File: src/rtl/bcd_countdown_timer.sv
// Parametrised BCD mm:ss countdown timer with prescaler, start/stop/pause FSM and serial nibble load.
// Optional feature: define AUTO_RELOAD_EN to reload the start value on expiry and keep running.
module bcd_countdown_timer #(
  parameter int MIN_DIGITS = 2,
  parameter int TICK_DIV   = 1
) (
  input  logic                    clock,
  input  logic                    clr,
  input  logic [3:0]              data,
  input  logic                    loadn,
  input  logic                    enable,
  input  logic                    start,
  input  logic                    stop,
  output logic [3:0]              sec_ones,
  output logic [3:0]              sec_tens,
  output logic [4*MIN_DIGITS-1:0] mins,
  output logic                    zero,
  output logic                    done,
  output logic                    running,
  output logic [1:0]              state
);

  localparam int MW = 4 * MIN_DIGITS;
  localparam int PW = (TICK_DIV > 1) ? $clog2(TICK_DIV) : 1;
  localparam logic [PW-1:0] PRESC_LAST = PW'(TICK_DIV - 1);

  typedef enum logic [1:0] {
    IDLE    = 2'd0,
    RUNNING = 2'd1,
    PAUSED  = 2'd2,
    EXPIRED = 2'd3
  } state_t;

  state_t        cur_state, nxt_state;
  logic [PW-1:0] presc, presc_nxt;
  logic [3:0]    ones_nxt, tens_nxt;
  logic [MW-1:0] mins_nxt;
  logic          done_nxt;
  logic [3:0]    dec_ones, dec_tens;
  logic [MW-1:0] dec_mins;
  logic          dec_zero;

`ifdef AUTO_RELOAD_EN
  logic [MW+7:0] reload, reload_nxt;
`endif

  function automatic logic [3:0] clamp(input logic [3:0] v, input logic [3:0] lim);
    return (v > lim) ? lim : v;
  endfunction

  assign zero  = (sec_ones == 4'd0) && (sec_tens == 4'd0) && (mins == '0);
  assign state = cur_state;

  // One-second BCD decrement with borrow rippling from the units upward
  always_comb begin
    logic borrow;
    borrow   = (sec_ones == 4'd0);
    dec_ones = borrow ? 4'd9 : sec_ones - 4'd1;
    dec_tens = sec_tens;
    if (borrow) begin
      dec_tens = (sec_tens == 4'd0) ? 4'd5 : sec_tens - 4'd1;
      borrow   = (sec_tens == 4'd0);
    end
    dec_mins = mins;
    for (int unsigned k = 0; k < MIN_DIGITS; k++) begin
      if (borrow) begin
        dec_mins[4*k +: 4] = (mins[4*k +: 4] == 4'd0) ? 4'd9 : mins[4*k +: 4] - 4'd1;
        borrow             = (mins[4*k +: 4] == 4'd0);
      end
    end
    dec_zero = (dec_ones == 4'd0) && (dec_tens == 4'd0) && (dec_mins == '0);
  end

  always_comb begin
    nxt_state = cur_state;
    presc_nxt = presc;
    ones_nxt  = sec_ones;
    tens_nxt  = sec_tens;
    mins_nxt  = mins;
    done_nxt  = 1'b0;
`ifdef AUTO_RELOAD_EN
    reload_nxt = reload;
`endif
    if (!loadn && cur_state != RUNNING) begin
      ones_nxt = clamp(data, 4'd9);
      tens_nxt = clamp(sec_ones, 4'd5);
      mins_nxt[3:0] = clamp(sec_tens, 4'd9);
      for (int unsigned k = 1; k < MIN_DIGITS; k++)
        mins_nxt[4*k +: 4] = clamp(mins[4*(k-1) +: 4], 4'd9);
      presc_nxt = '0;
      if (cur_state == EXPIRED)
        nxt_state = IDLE;
    end else begin
      case (cur_state)
        IDLE: begin
          if (!stop && start && !zero) begin
            nxt_state = RUNNING;
            presc_nxt = '0;
`ifdef AUTO_RELOAD_EN
            reload_nxt = {mins, sec_tens, sec_ones};
`endif
          end
        end
        RUNNING: begin
          if (stop) begin
            nxt_state = PAUSED;
          end else if (enable) begin
            if (presc == PRESC_LAST) begin
              presc_nxt = '0;
              if (!zero) begin
                ones_nxt = dec_ones;
                tens_nxt = dec_tens;
                mins_nxt = dec_mins;
                if (dec_zero) begin
                  done_nxt = 1'b1;
`ifdef AUTO_RELOAD_EN
                  {mins_nxt, tens_nxt, ones_nxt} = reload;
`else
                  nxt_state = EXPIRED;
`endif
                end
              end
            end else begin
              presc_nxt = presc + PW'(1);
            end
          end
        end
        PAUSED: begin
          if (!stop && start)
            nxt_state = RUNNING;
        end
        default: ;
      endcase
    end
  end

  always_ff @(posedge clock) begin
    if (clr) begin
      cur_state <= IDLE;
      presc     <= '0;
      sec_ones  <= '0;
      sec_tens  <= '0;
      mins      <= '0;
      done      <= 1'b0;
      running   <= 1'b0;
`ifdef AUTO_RELOAD_EN
      reload    <= '0;
`endif
    end else begin
      cur_state <= nxt_state;
      presc     <= presc_nxt;
      sec_ones  <= ones_nxt;
      sec_tens  <= tens_nxt;
      mins      <= mins_nxt;
      done      <= done_nxt;
      running   <= (nxt_state == RUNNING);
`ifdef AUTO_RELOAD_EN
      reload    <= reload_nxt;
`endif
    end
  end

endmodule

File: config.mk
export PLATFORM = asap7
export DESIGN_NAME = bcd_countdown_timer
export DESIGN_NICKNAME = d
export VERILOG_FILES = /design/src/rtl/bcd_countdown_timer.sv
export SDC_FILE = /design/constraint.sdc
export NUM_CORES = 1
export LEC_CHECK = 0
export ABC_AREA = 1
export BUFFER_PORTS_ARGS = -buffer_cell BUFx2_ASAP7_75t_R
export CORE_ASPECT_RATIO = 2
export CORE_MARGIN = 0.75
export CORE_UTILIZATION = 30
export CORNER = TC
export CTS_CLUSTER_DIAMETER = 5
export DETAILED_ROUTE_END_ITERATION = 10
export GPL_TIMING_DRIVEN = 0
export PLACE_DENSITY_LB_ADDON = 0.3
export RECOVER_POWER = 50
export SYNTH_ARGS = -nofsm -noshare
export SYNTH_HDL_FRONTEND = slang
export SYNTH_SLANG_ARGS = --single-unit
File: constraint.sdc
# times in ps, capacitances in fF
create_clock -name clock -period 430 [get_ports clock]
set_clock_uncertainty 15 [all_clocks]
set_input_delay 107.5 -clock clock [delete_from_list [all_inputs] [get_ports clock]]
set_output_delay 107.5 -clock clock [all_outputs]
set_load 5 [all_outputs]
==> results of run 1 <==
-- registers in the layout, indices dropped and copies added (netlist names) --
| signal | cells |
|---|---|
| done | 1 |
| mins | 8 |
| running | 1 |
| sec_ones | 4 |
| sec_tens | 4 |
| state | 2 |
-- routing by layer --
layer  vias to the layer above  GRT usage, %
M1                         772             -
M2                        1024          13.2
M6                           0             0
M7                           -             0
M4                          16          1.53
M5                           0          1.73
M3                          95          12.8
-- report_power, final --
part	internal (mW)	switching [mW]	total [mW]	leakage, nW
clock	0.0128	0.0176	0.0304	0.358
sequential	0.0606	0.00448	0.0651	4.48
combinational	0.0379	0.0521	0.0901	19.1
-- worst max-delay path: stages, from the launching register on --
cell      delay [ps]
DFFHQNx1          54
BUFx4f            28
NAND2x2           19
NOR2x1            21
NAND2x2           20
NOR2x2            14
AND2x4            24
NAND2x2           14
INVx1             10
BUFx2             27
-- timing repair --
action | in CTS | in global routing
endpoints found under the hold margin | 0 | 0
pin swaps | 3 | 1
setup buffers | 7 | 3
endpoints found under the setup margin | 1 | 1
-- layout by cell type (no fill, tap or decap), drive strengths merged --
cell type  count
AND2           8
BUF           50
AO221          1
AO22           1
AOI21         15
INV           34
AO21          21
AO32           4
NOR2          21
AOI22          1
OA21          18
OAI21          5
OR3            3
DFFHQN        20
NAND2         30
NOR3           2
NAND3          2
OR2            1
AND3          10
XOR2           5
OA211          1
-- worst max-delay path by stage --
stage,from,end,slack (ps),cells past startpoint
after floorplan,sec_ones[3],mins[1],59,11
after global placement,sec_ones[3],sec_ones[2],22,11
after detailed placement,sec_ones[3],sec_ones[2],20,11
after CTS,sec_tens[0],zero,10,9
after global routing,sec_tens[0],zero,9,9
final,sec_tens[0],zero,22,9
-- cell type report --
cell class | count | share of cell area, %
inverter | 34 | 5.13
tap | 92 | 9.17
multi-input combinational | 149 | 52.1
clock buffer | 3 | 1.05
timing repair buffer | 39 | 9.97
sequential | 20 | 19.9
buffer | 8 | 2.64
-- cells by family (layout without fill, tap and decap cells) --
group,count (synthesis),count (layout)
and+or+nand+nor,77,77
AOI/OAI and AO/OA,67,67
buffers and inverters,42,84
DFF,20,20
xor gates and xnor gates,5,5
-- stage by stage --
| stage | std cells | util, % | hold WS (ps) |
|---|---|---|---|
| after floorplan | 211 | - | 47.3 |
| after global placement | 332 | 36.6 | 50.5 |
| after detailed placement | 332 | 36.6 | 50.3 |
| after CTS | 342 | 37.8 | 51.4 |
| after global routing | 345 | 37.9 | 52.8 |
| final | 345 | 37.9 | 50.9 |
==> qor.txt, run 1 <==
Outcome: completed
Leakage power: 23.9 nW
Power Density: 6340 nW/um^2
Syn Area/Cell: 0.111 um^2
Reg-to-Reg Start: sec_tens[0]
Worst slew pin tran: 76.3 ps
Ratio of cells with drive above 1 in the final layout: 35.6%
Crit Path Category: reg -> out
Final min period: 408 ps
Worst-path fanout max: 7
Die Wd: 7.75 um
# IOs: 31
Register area share after synthesis: 24.9%
Worst-Skew Late Latency: 52 ps
Vias in the first global route: 1854
Reg2reg end: mins[1]
I/O Buffers: 29
H-tree levels: 1
Routed vias: 1907
Synth Instances: 211
All-Layer GR Usage: 6.06%
Simple-Gate Fraction of Synth Area: 32.0%
Worst Hold Path Cells: 1
Net count, final: 265
Row cnt: 46
Clock sinks: 20
Peak supply drop: 1.30 mV
Starting Density: 30.4%
RSZ-0062 raised after global routing: false
DRT Pass-1 Iters: 2
Most used DFF post-synth: DFFHQNx1
Vias per std cell: 5.53
Compound-cell area share of the yosys netlist: 30.0%
Worst Hold Path EP: mins[5]
Layout area overhead: 25.0%
Cell with the most instances after synthesis: INVx1
# Max-Cap Violations: 0
CTS buffer count: 3
Max-slew headroom: 76.1%
ANT cells: 0
Placed Area: 28.2 um^2
Drt drc: 0
Top cells by count, synth: INVx1, NAND2x1, AO21x1
Syn Std Cell Area: 23.4 um^2
Setup TNS: 0 ps
Setup violators final: 0
WP data arrival: 286 ps
WL/cell: 1.49 um
DR iter-0 viols: 26
First-pass GRT wire length: 825 um
WL M4: 37 um
Final worst slack: 22.0 ps
Total grt overflow: 0
Dpl ws: 20.3 ps
Post-CTS sizing: 0
Reg-to-reg slack, setup: 65 ps
RD Place Congestion: 0.484
WL M2: 203 um
Synth top area cells: DFFHQNx1, NAND2x1, AO21x1, OA21x2, AOI21x1
Core Area: 77.1 um^2
Post-synthesis register bit count: 20
Worst r2r path cells: 12
Fillers: 419
Post-DRT Antenna Nets: 0
Clock Tree Buf Depth: 2
Post-route cell area: 29.3 um^2
Largest family of logic cells by synthesized area: simple AND/OR/NAND/NOR gates
Top-area cell type share of the netlist area: 24.9%
CP endpoint kind: primary output
Hold_sp: mins[5]
Final-report hold violation count: 0
Clock transition at the registers of the reported paths: 23 ps
Die Ht: 14.0 um
Overall power: 186 uW
Die area: 108 um^2
WL M3: 261 um
Largest net degree at the start of global routing: 11
Multi-input gate area: 15.3 um^2
Routed WL: 515 um
Critical path launch point type: register
Fmax: 2450 MHz
Worst Hold Class: reg -> reg
Hpwl dp: 385 um
Synth area leader: DFFHQNx1
Ys async rst share: 0%
CTS tree: built
Mapped Nets: 221
Total number of yosys warnings: 1
Slew Limit Fails: 0
Root Driver: BUFx4
Hold_buf cts: 0
Final period util: 94.9%
Post-synthesis xor/xnor area fraction: 3.42%
Critical Path RT: 308 ps
Synthesized-area fraction occupied by adder cells: 0%
Cell variety after synth: 27
Register area: 5.83 um^2
Top sig layer: M5
(Power assumes the default switching activity.)
==> run 2: changes to the inputs <==
--- a/config.mk
+++ b/config.mk
@@ -6,7 +6,7 @@
 export NUM_CORES = 1
 export LEC_CHECK = 0
 export ABC_AREA = 1
-export BUFFER_PORTS_ARGS = -buffer_cell BUFx2_ASAP7_75t_R
+export BUFFER_PORTS_ARGS = -buffer_cell BUFx4_ASAP7_75t_R
 export CORE_ASPECT_RATIO = 2
 export CORE_MARGIN = 0.75
 export CORE_UTILIZATION = 30
==> run 2 against run 1 <==
Net effect:
- worst setup slack got worse by 11 ps
- wire length is 0.78% lower
- combinational power grew 7.0%
- clock-buffer cell count rose by 1
- fmax down 2.6%
- die area stayed put
- sequential power hardly changed
- first-iteration DRC count grew 50%
- critical path depth decreased by 1
- sequential share of layout area decreased by 0.95 points
- final area is 5.3% higher
- critical endpoint unchanged
==> qor.txt, run 2 (synthesized netlist as in run 1, its figures left out) <==
ANT cells: 0 (unchanged)
# IOs: 31 (unchanged)
Worst r2r path cells: 11 (-1)
Die Ht: 14.0 um (unchanged)
Reg-to-Reg Start: sec_ones[2]
Most frequent cells in the layout: INVx1, BUFx4, NAND2x1, AO21x1
Worst-Skew Late Latency: 53 ps (about the same)
Outcome: completed
Die Wd: 7.75 um (unchanged)
Reg-to-reg slack, setup: 67 ps (+2 ps)
Clock power share: 18.1% (+1.7 points)
WL/cell: 1.46 um (-2.5%)
Critical path launch point type: register
Worst Setup SP: sec_ones[2]
WL M4: 40 um (+8.1%)
Switch Pwr: 76.1 uW (+2.5%)
Int Power: 121 uW (+9.2%)
Net switching fraction of the power: 38.5% (-1.5 points)
Final min period: 419 ps (+10.7 ps)
Total grt overflow: 0 (unchanged)
Leakage power: 27.2 nW (+13%)
Row cnt: 46 (unchanged)
Worst Hold Class: reg -> reg
Critical Path Sink: zero
Post-route cell area: 30.8 um^2 (+5.3%)
Worst-path fanout max: 6 (-1)
Reg2reg end: mins[1]
Largest net degree at the start of global routing: 12 (+1)
Clock Tree Buf Depth: 2 (unchanged)
Starting Density: 30.4% (unchanged)
Hold_sp: mins[5]
Vias per std cell: 5.36 (-3.1%)
DRT Pass-1 Iters: 3 (+1)
Final-report hold violation count: 0 (unchanged)
CTS tree: built
Net count, final: 270 (+1.9%)
Drt drc: 0 (unchanged)
H-tree levels: 1 (unchanged)
CTS buffer count: 3 (unchanged)
Min Hold Slack: 51.2 ps (+0.302 ps)
DR iter-0 viols: 39 (+50%)
RSZ-0062 raised after global routing: false
Max reg flops: 8 (unchanged)
Flop pwr share: 33.1% (-2.0 points)
Peak supply drop: 1.82 mV (+40%)
Fmax: 2390 MHz (-2.6%)
WL M2: 197 um (-3.0%)
Commonest non-fill, non-tap cell in the layout: INVx1
Clock transition at the registers of the reported paths: 25 ps (+2 ps)
CP Cell Sequence: NAND2x2 -> NOR2x2 -> NAND2x2 -> NOR2x2 -> AND2x4 -> NAND2x2 -> INVx1 -> BUFx4
Placed Area: 29.1 um^2 (+3.0%)
Hpwl dp: 390 um (+1.3%)
Layout area overhead: 31.6%
Regs by FF count: mins (8), sec_ones (4), sec_tens (4)
Routed WL: 511 um (-0.78%)
Slowest stage delay, CP: 69 ps (+16 ps)
Final core utilization: 39.9% (+2.0 points)
Die area: 108 um^2 (unchanged)
Slew Limit Fails: 0 (unchanged)
Setup violators final: 0 (unchanged)
Clock sinks: 20 (unchanged)
Post-DRT Antenna Nets: 0 (unchanged)
Routed vias: 1880 (-1.4%)
CP endpoint kind: primary output
WL M3: 263 um (+0.77%)
Vias in the first global route: 1832 (-1.2%)
Crit Path Category: reg -> out
Top reg by flops: mins
Power Density: 6410 nW/um^2 (+1.2%)
Ratio of cells with drive above 1 in the final layout: 37.8% (+2.3 points)
# Max-Cap Violations: 0 (unchanged)
Crit-path most repeated cell: NAND2x2
All-Layer GR Usage: 6.15% (+0.092 points)
Worst slew pin tran: 78.4 ps (+2.10 ps)
First-pass GRT wire length: 837 um (+1.5%)
Hold_buf cts: 0 (unchanged)
Root Driver: BUFx4
Final period util: 97.4% (+2.5 points)
Critical Path RT: 308 ps (about the same)
Max-slew headroom: 75.5% (-0.66 points)
I/O Buffers: 29 (unchanged)
Setup TNS: 0 ps (unchanged)
Core Area: 77.1 um^2 (unchanged)
WP data arrival: 296 ps (+11 ps)
Critical-path top delay cell: DFFHQNx2
Comb pwr share: 48.8% (+0.3 points)
RD Place Congestion: 0.486 (+0.25%)
## run 2: worst min-delay path by stage
stage | endpoint | slack (ps) | cells past startpoint
2_1_floorplan | sec_ones[0] | 47 | 1
3_3_place_gp | sec_ones[0] | 51 | 1
3_5_place_dp | sec_ones[0] | 51 | 1
4_1_cts | sec_ones[0] | 50 | 1
5_1_grt | mins[5] | 54 | 1
6_report | mins[5] | 51 | 1
## run 2: per-stage QoR
step	worst slack (ps)	total power [mW]	cells
floorplan	59.4	0.141	211
global placement	22.0	0.157	332
detailed placement	20.5	0.157	332
CTS	0.188	0.195	342
global route	0.0712	0.205	351
finish	11.3	0.198	351
## run 2: layout make-up
type                       instances  area, um^2
fill                             419        46.3
multi-input combinational        149        15.3
sequential                        20        5.85
timing repair buffer              44        4.24
tap                               92        2.68
inverter                          34        1.50
buffer                             8       0.802
clock buffer                       4       0.423
## run 2: worst max-delay path: cells and delay by family, from the launching register on
family        cells  cell delay [ps]
simple gates      6              129
buf+inv           2               41
flops             1               69
## run 2: timing repair
action | in CTS | in global routing
setup buffers | 6 | 9
endpoints found under the setup margin | 1 | 1
resized for setup | 1 | 1
pin swaps | 3 | 3
## run 2: power groups by stage
stage	clock network [mW]	registers, mW	logic (mW)
floorplan	0	0.0679	0.0726
global placement	0	0.0686	0.0883
detailed placement	0	0.0686	0.0886
CTS	0.0361	0.0657	0.0929
global route	0.0380	0.0658	0.101
finish	0.0358	0.0654	0.0964
## run 2: layer usage
layer	part of all wire, %	up-vias	global-route usage [%]
M4	7.8	13	1.61
M1	-	783	-
M6	0	0	0
M3	51	90	12.9
M5	1.8	0	1.38
M2	39	994	13.7
M7	0	-	0
==> run 3: changes to the inputs <==
--- a/config.mk
+++ b/config.mk
@@ -7,7 +7,6 @@
 export LEC_CHECK = 0
 export ABC_AREA = 1
 export BUFFER_PORTS_ARGS = -buffer_cell BUFx4_ASAP7_75t_R
-export CORE_ASPECT_RATIO = 2
 export CORE_MARGIN = 0.75
 export CORE_UTILIZATION = 30
 export CORNER = TC
==> constraint.sdc (replaced) <==
# times in ps, capacitances in fF
create_clock -name clock -period 430 [get_ports clock]
set_clock_uncertainty 15 [all_clocks]
set_input_delay 43 -clock clock [delete_from_list [all_inputs] [get_ports clock]]
set_output_delay 43 -clock clock [all_outputs]
set_load 5 [all_outputs]
==> run 3 against run 2 <==
Net effect:
- final area is 7.3% lower
- total power decreased by 7.9%
- final cell count is 12% lower
- sequential power rose by 1%
- clock-buffer cell count decreased by 1
- global-route usage down 0.30 points
- sequential share of layout area rose by 1.4 points
- largest power group unchanged
- fmax rose by 2.2%
- register-to-register slack lost 46 ps
- first-iteration DRC count decreased by 41%
- wire length shrank 4.7%
==> qor.txt, run 3 (synthesized netlist as in run 1, its figures left out) <==
Outcome: completed
Net count, final: 256 (-5.2%)
Clock transition at the registers of the reported paths: 42 ps (+17 ps)
Max-slew headroom: 75.9% (+0.44 points)
Commonest non-fill, non-tap cell in the layout: INVx1
Post-CTS sizing: 0 (-1)
Starting Density: 30.8% (+0.43 points)
H-tree levels: 1 (unchanged)
Critical Path RT: 457 ps (+149 ps)
Min Hold Slack: 7.94 ps (-43.2 ps)
Worst r2r path cells: 11 (unchanged)
Reg-to-reg slack, setup: 20 ps (-46 ps)
Critical path launch point type: register
Core Area: 76.0 um^2 (-1.4%)
Buf/Inv on CP: 1 (-1)
Slowest stage delay, CP: 79 ps (+10 ps)
CTS tree: built
Setup TNS: 0 ps (unchanged)
Final period util: 95.3% (-2.1 points)
Worst slew pin tran: 77.0 ps (-1.39 ps)
Crit Path Category: reg -> reg
RSZ-0062 raised after global routing: false
Hold_sp: stop
Root Driver: BUFx2
Setup violators final: 0 (unchanged)
Worst-path fanout max: 10 (+4)
Clock sinks: 20 (unchanged)
Hpwl dp: 376 um (-3.4%)
Max reg flops: 8 (unchanged)
First-pass GRT wire length: 807 um (-3.6%)
Reg2reg end: sec_ones[2]
Ratio of cells with drive above 1 in the final layout: 33.9% (-4.0 points)
Die Ht: 10.3 um (-26%)
Clock Tree Buf Depth: 2 (unchanged)
DR iter-0 viols: 23 (-41%)
Final min period: 410 ps (-9.12 ps)
Crit-path most repeated cell: NAND2x2
Most frequent cells in the layout: INVx1, BUFx4, NAND2x1, AO21x1, DFFHQNx1
Critical-path top delay cell: DFFHQNx1
Routed WL: 487 um (-4.7%)
Regs by FF count: mins (8), sec_ones (4), sec_tens (4)
Die Wd: 10.3 um (+33%)
RD Place Congestion: 0.537 (+11%)
WP data arrival: 436 ps (+140 ps)
Final-report hold violation count: 0 (unchanged)
Peak supply drop: 1.43 mV (-21%)
Row cnt: 32 (-30%)
DRT Pass-1 Iters: 2 (-1)
CTS buffer count: 3 (unchanged)
Worst Hold Path EP: running
Worst Hold Class: in -> reg
Worst-Skew Late Latency: 51 ps (-2 ps)
Vias per std cell: 6.00 (+12%)
CP Cell Sequence: NAND2x2 -> NOR2x2 -> NAND2x2 -> NOR2x2 -> AND2x4 -> NAND2x2 -> NAND2x2 -> OAI21x1 -> BUFx6f -> OA21x2 -> OA21x2
Top reg by flops: mins
Worst Hold Path Cells: 4 (+3)
I/O Buffers: 29 (unchanged)
Vias in the first global route: 1752 (-4.4%)
Slew Limit Fails: 0 (unchanged)
Die area: 107 um^2 (-1.5%)
Routed vias: 1855 (-1.3%)
CP delay by family, top: simple AND/OR/NAND/NOR gates
Drt drc: 0 (unchanged)
ANT cells: 0 (unchanged)
All-Layer GR Usage: 5.86% (-0.30 points)
Fmax: 2440 MHz (+2.2%)
Power Density: 6370 nW/um^2 (-0.65%)
Largest net degree at the start of global routing: 13 (+1)
Total grt overflow: 0 (unchanged)
# Max-Cap Violations: 0 (unchanged)
Leakage power: 24.7 nW (-9.0%)
CP endpoint kind: register
Layout area overhead: 22.0%
# IOs: 31 (unchanged)
Reg-to-Reg Start: sec_ones[3]
WL/cell: 1.58 um (+8.3%)
Post-DRT Antenna Nets: 0 (unchanged)
run 3: layout make-up:
cell class,count,area (um^2)
fill,411,47.5
multi-input combinational,149,15.3
sequential,20,5.83
timing repair buffer,30,3.03
tap,64,1.87
inverter,34,1.50
buffer,8,0.729
clock buffer,3,0.219
clock inverter,1,0.0729
run 3: power by group:
part / switching [mW] / internal (mW)
logic: 0.0500 / 0.0380
registers: 0.00567 / 0.0604
clock network: 0.0197 / 0.00824
run 3: metal layers:
layer  vias to the layer above  GRT usage, %  routed length, um
M1                         755             -                  -
M2                         994          13.5                208
M3                          93          11.5                231
M4                          13          1.99                 39
M5                           0          1.29                  8
M6                           0             0                  0
M7                           -             0                  0
run 3: how the worst max path moves through the flow:
stage	start	endpoint	slack (ps)	cells after the start
finish	sec_ones[3]	sec_ones[2]	20	11
global route	sec_ones[3]	sec_ones[2]	4	11
CTS	sec_ones[3]	sec_ones[2]	21	11
detailed placement	sec_ones[3]	sec_ones[2]	22	11
global placement	sec_ones[3]	sec_ones[2]	22	11
floorplan	sec_ones[3]	mins[1]	59	11
run 3: through the flow:
stage / instance area [um^2] / worst slack (ps) / std cells / util, % / total power [mW]
4_1_cts: 28.6 / 20.7 / 309 / 37.6 / 0.184
5_1_grt: 28.6 / 4.02 / 309 / 37.6 / 0.190
3_3_place_gp: 28.2 / 21.9 / 304 / 37.1 / 0.157
2_1_floorplan: 23.4 / 59.4 / 211 / - / 0.141
3_5_place_dp: 28.2 / 21.5 / 304 / 37.1 / 0.157
6_report: 28.6 / 20.4 / 309 / 37.6 / 0.182
run 3: worst register-to-register path, stage delays in order (launching register included):
cell	delay, ps
DFFHQNx1	79
NAND2x2	37
NOR2x2	29
NAND2x2	32
NOR2x2	26
AND2x4	29
NAND2x2	16
NAND2x2	17
OAI21x1	40
BUFx6f	36
OA21x2	25
OA21x2	21
run 3: what timing repair did:
action / 4_1_cts / 5_1_grt
endpoints found under the hold margin: 1 / 0
setup buffers: 0 / 0
hold buffers: 1 / 0
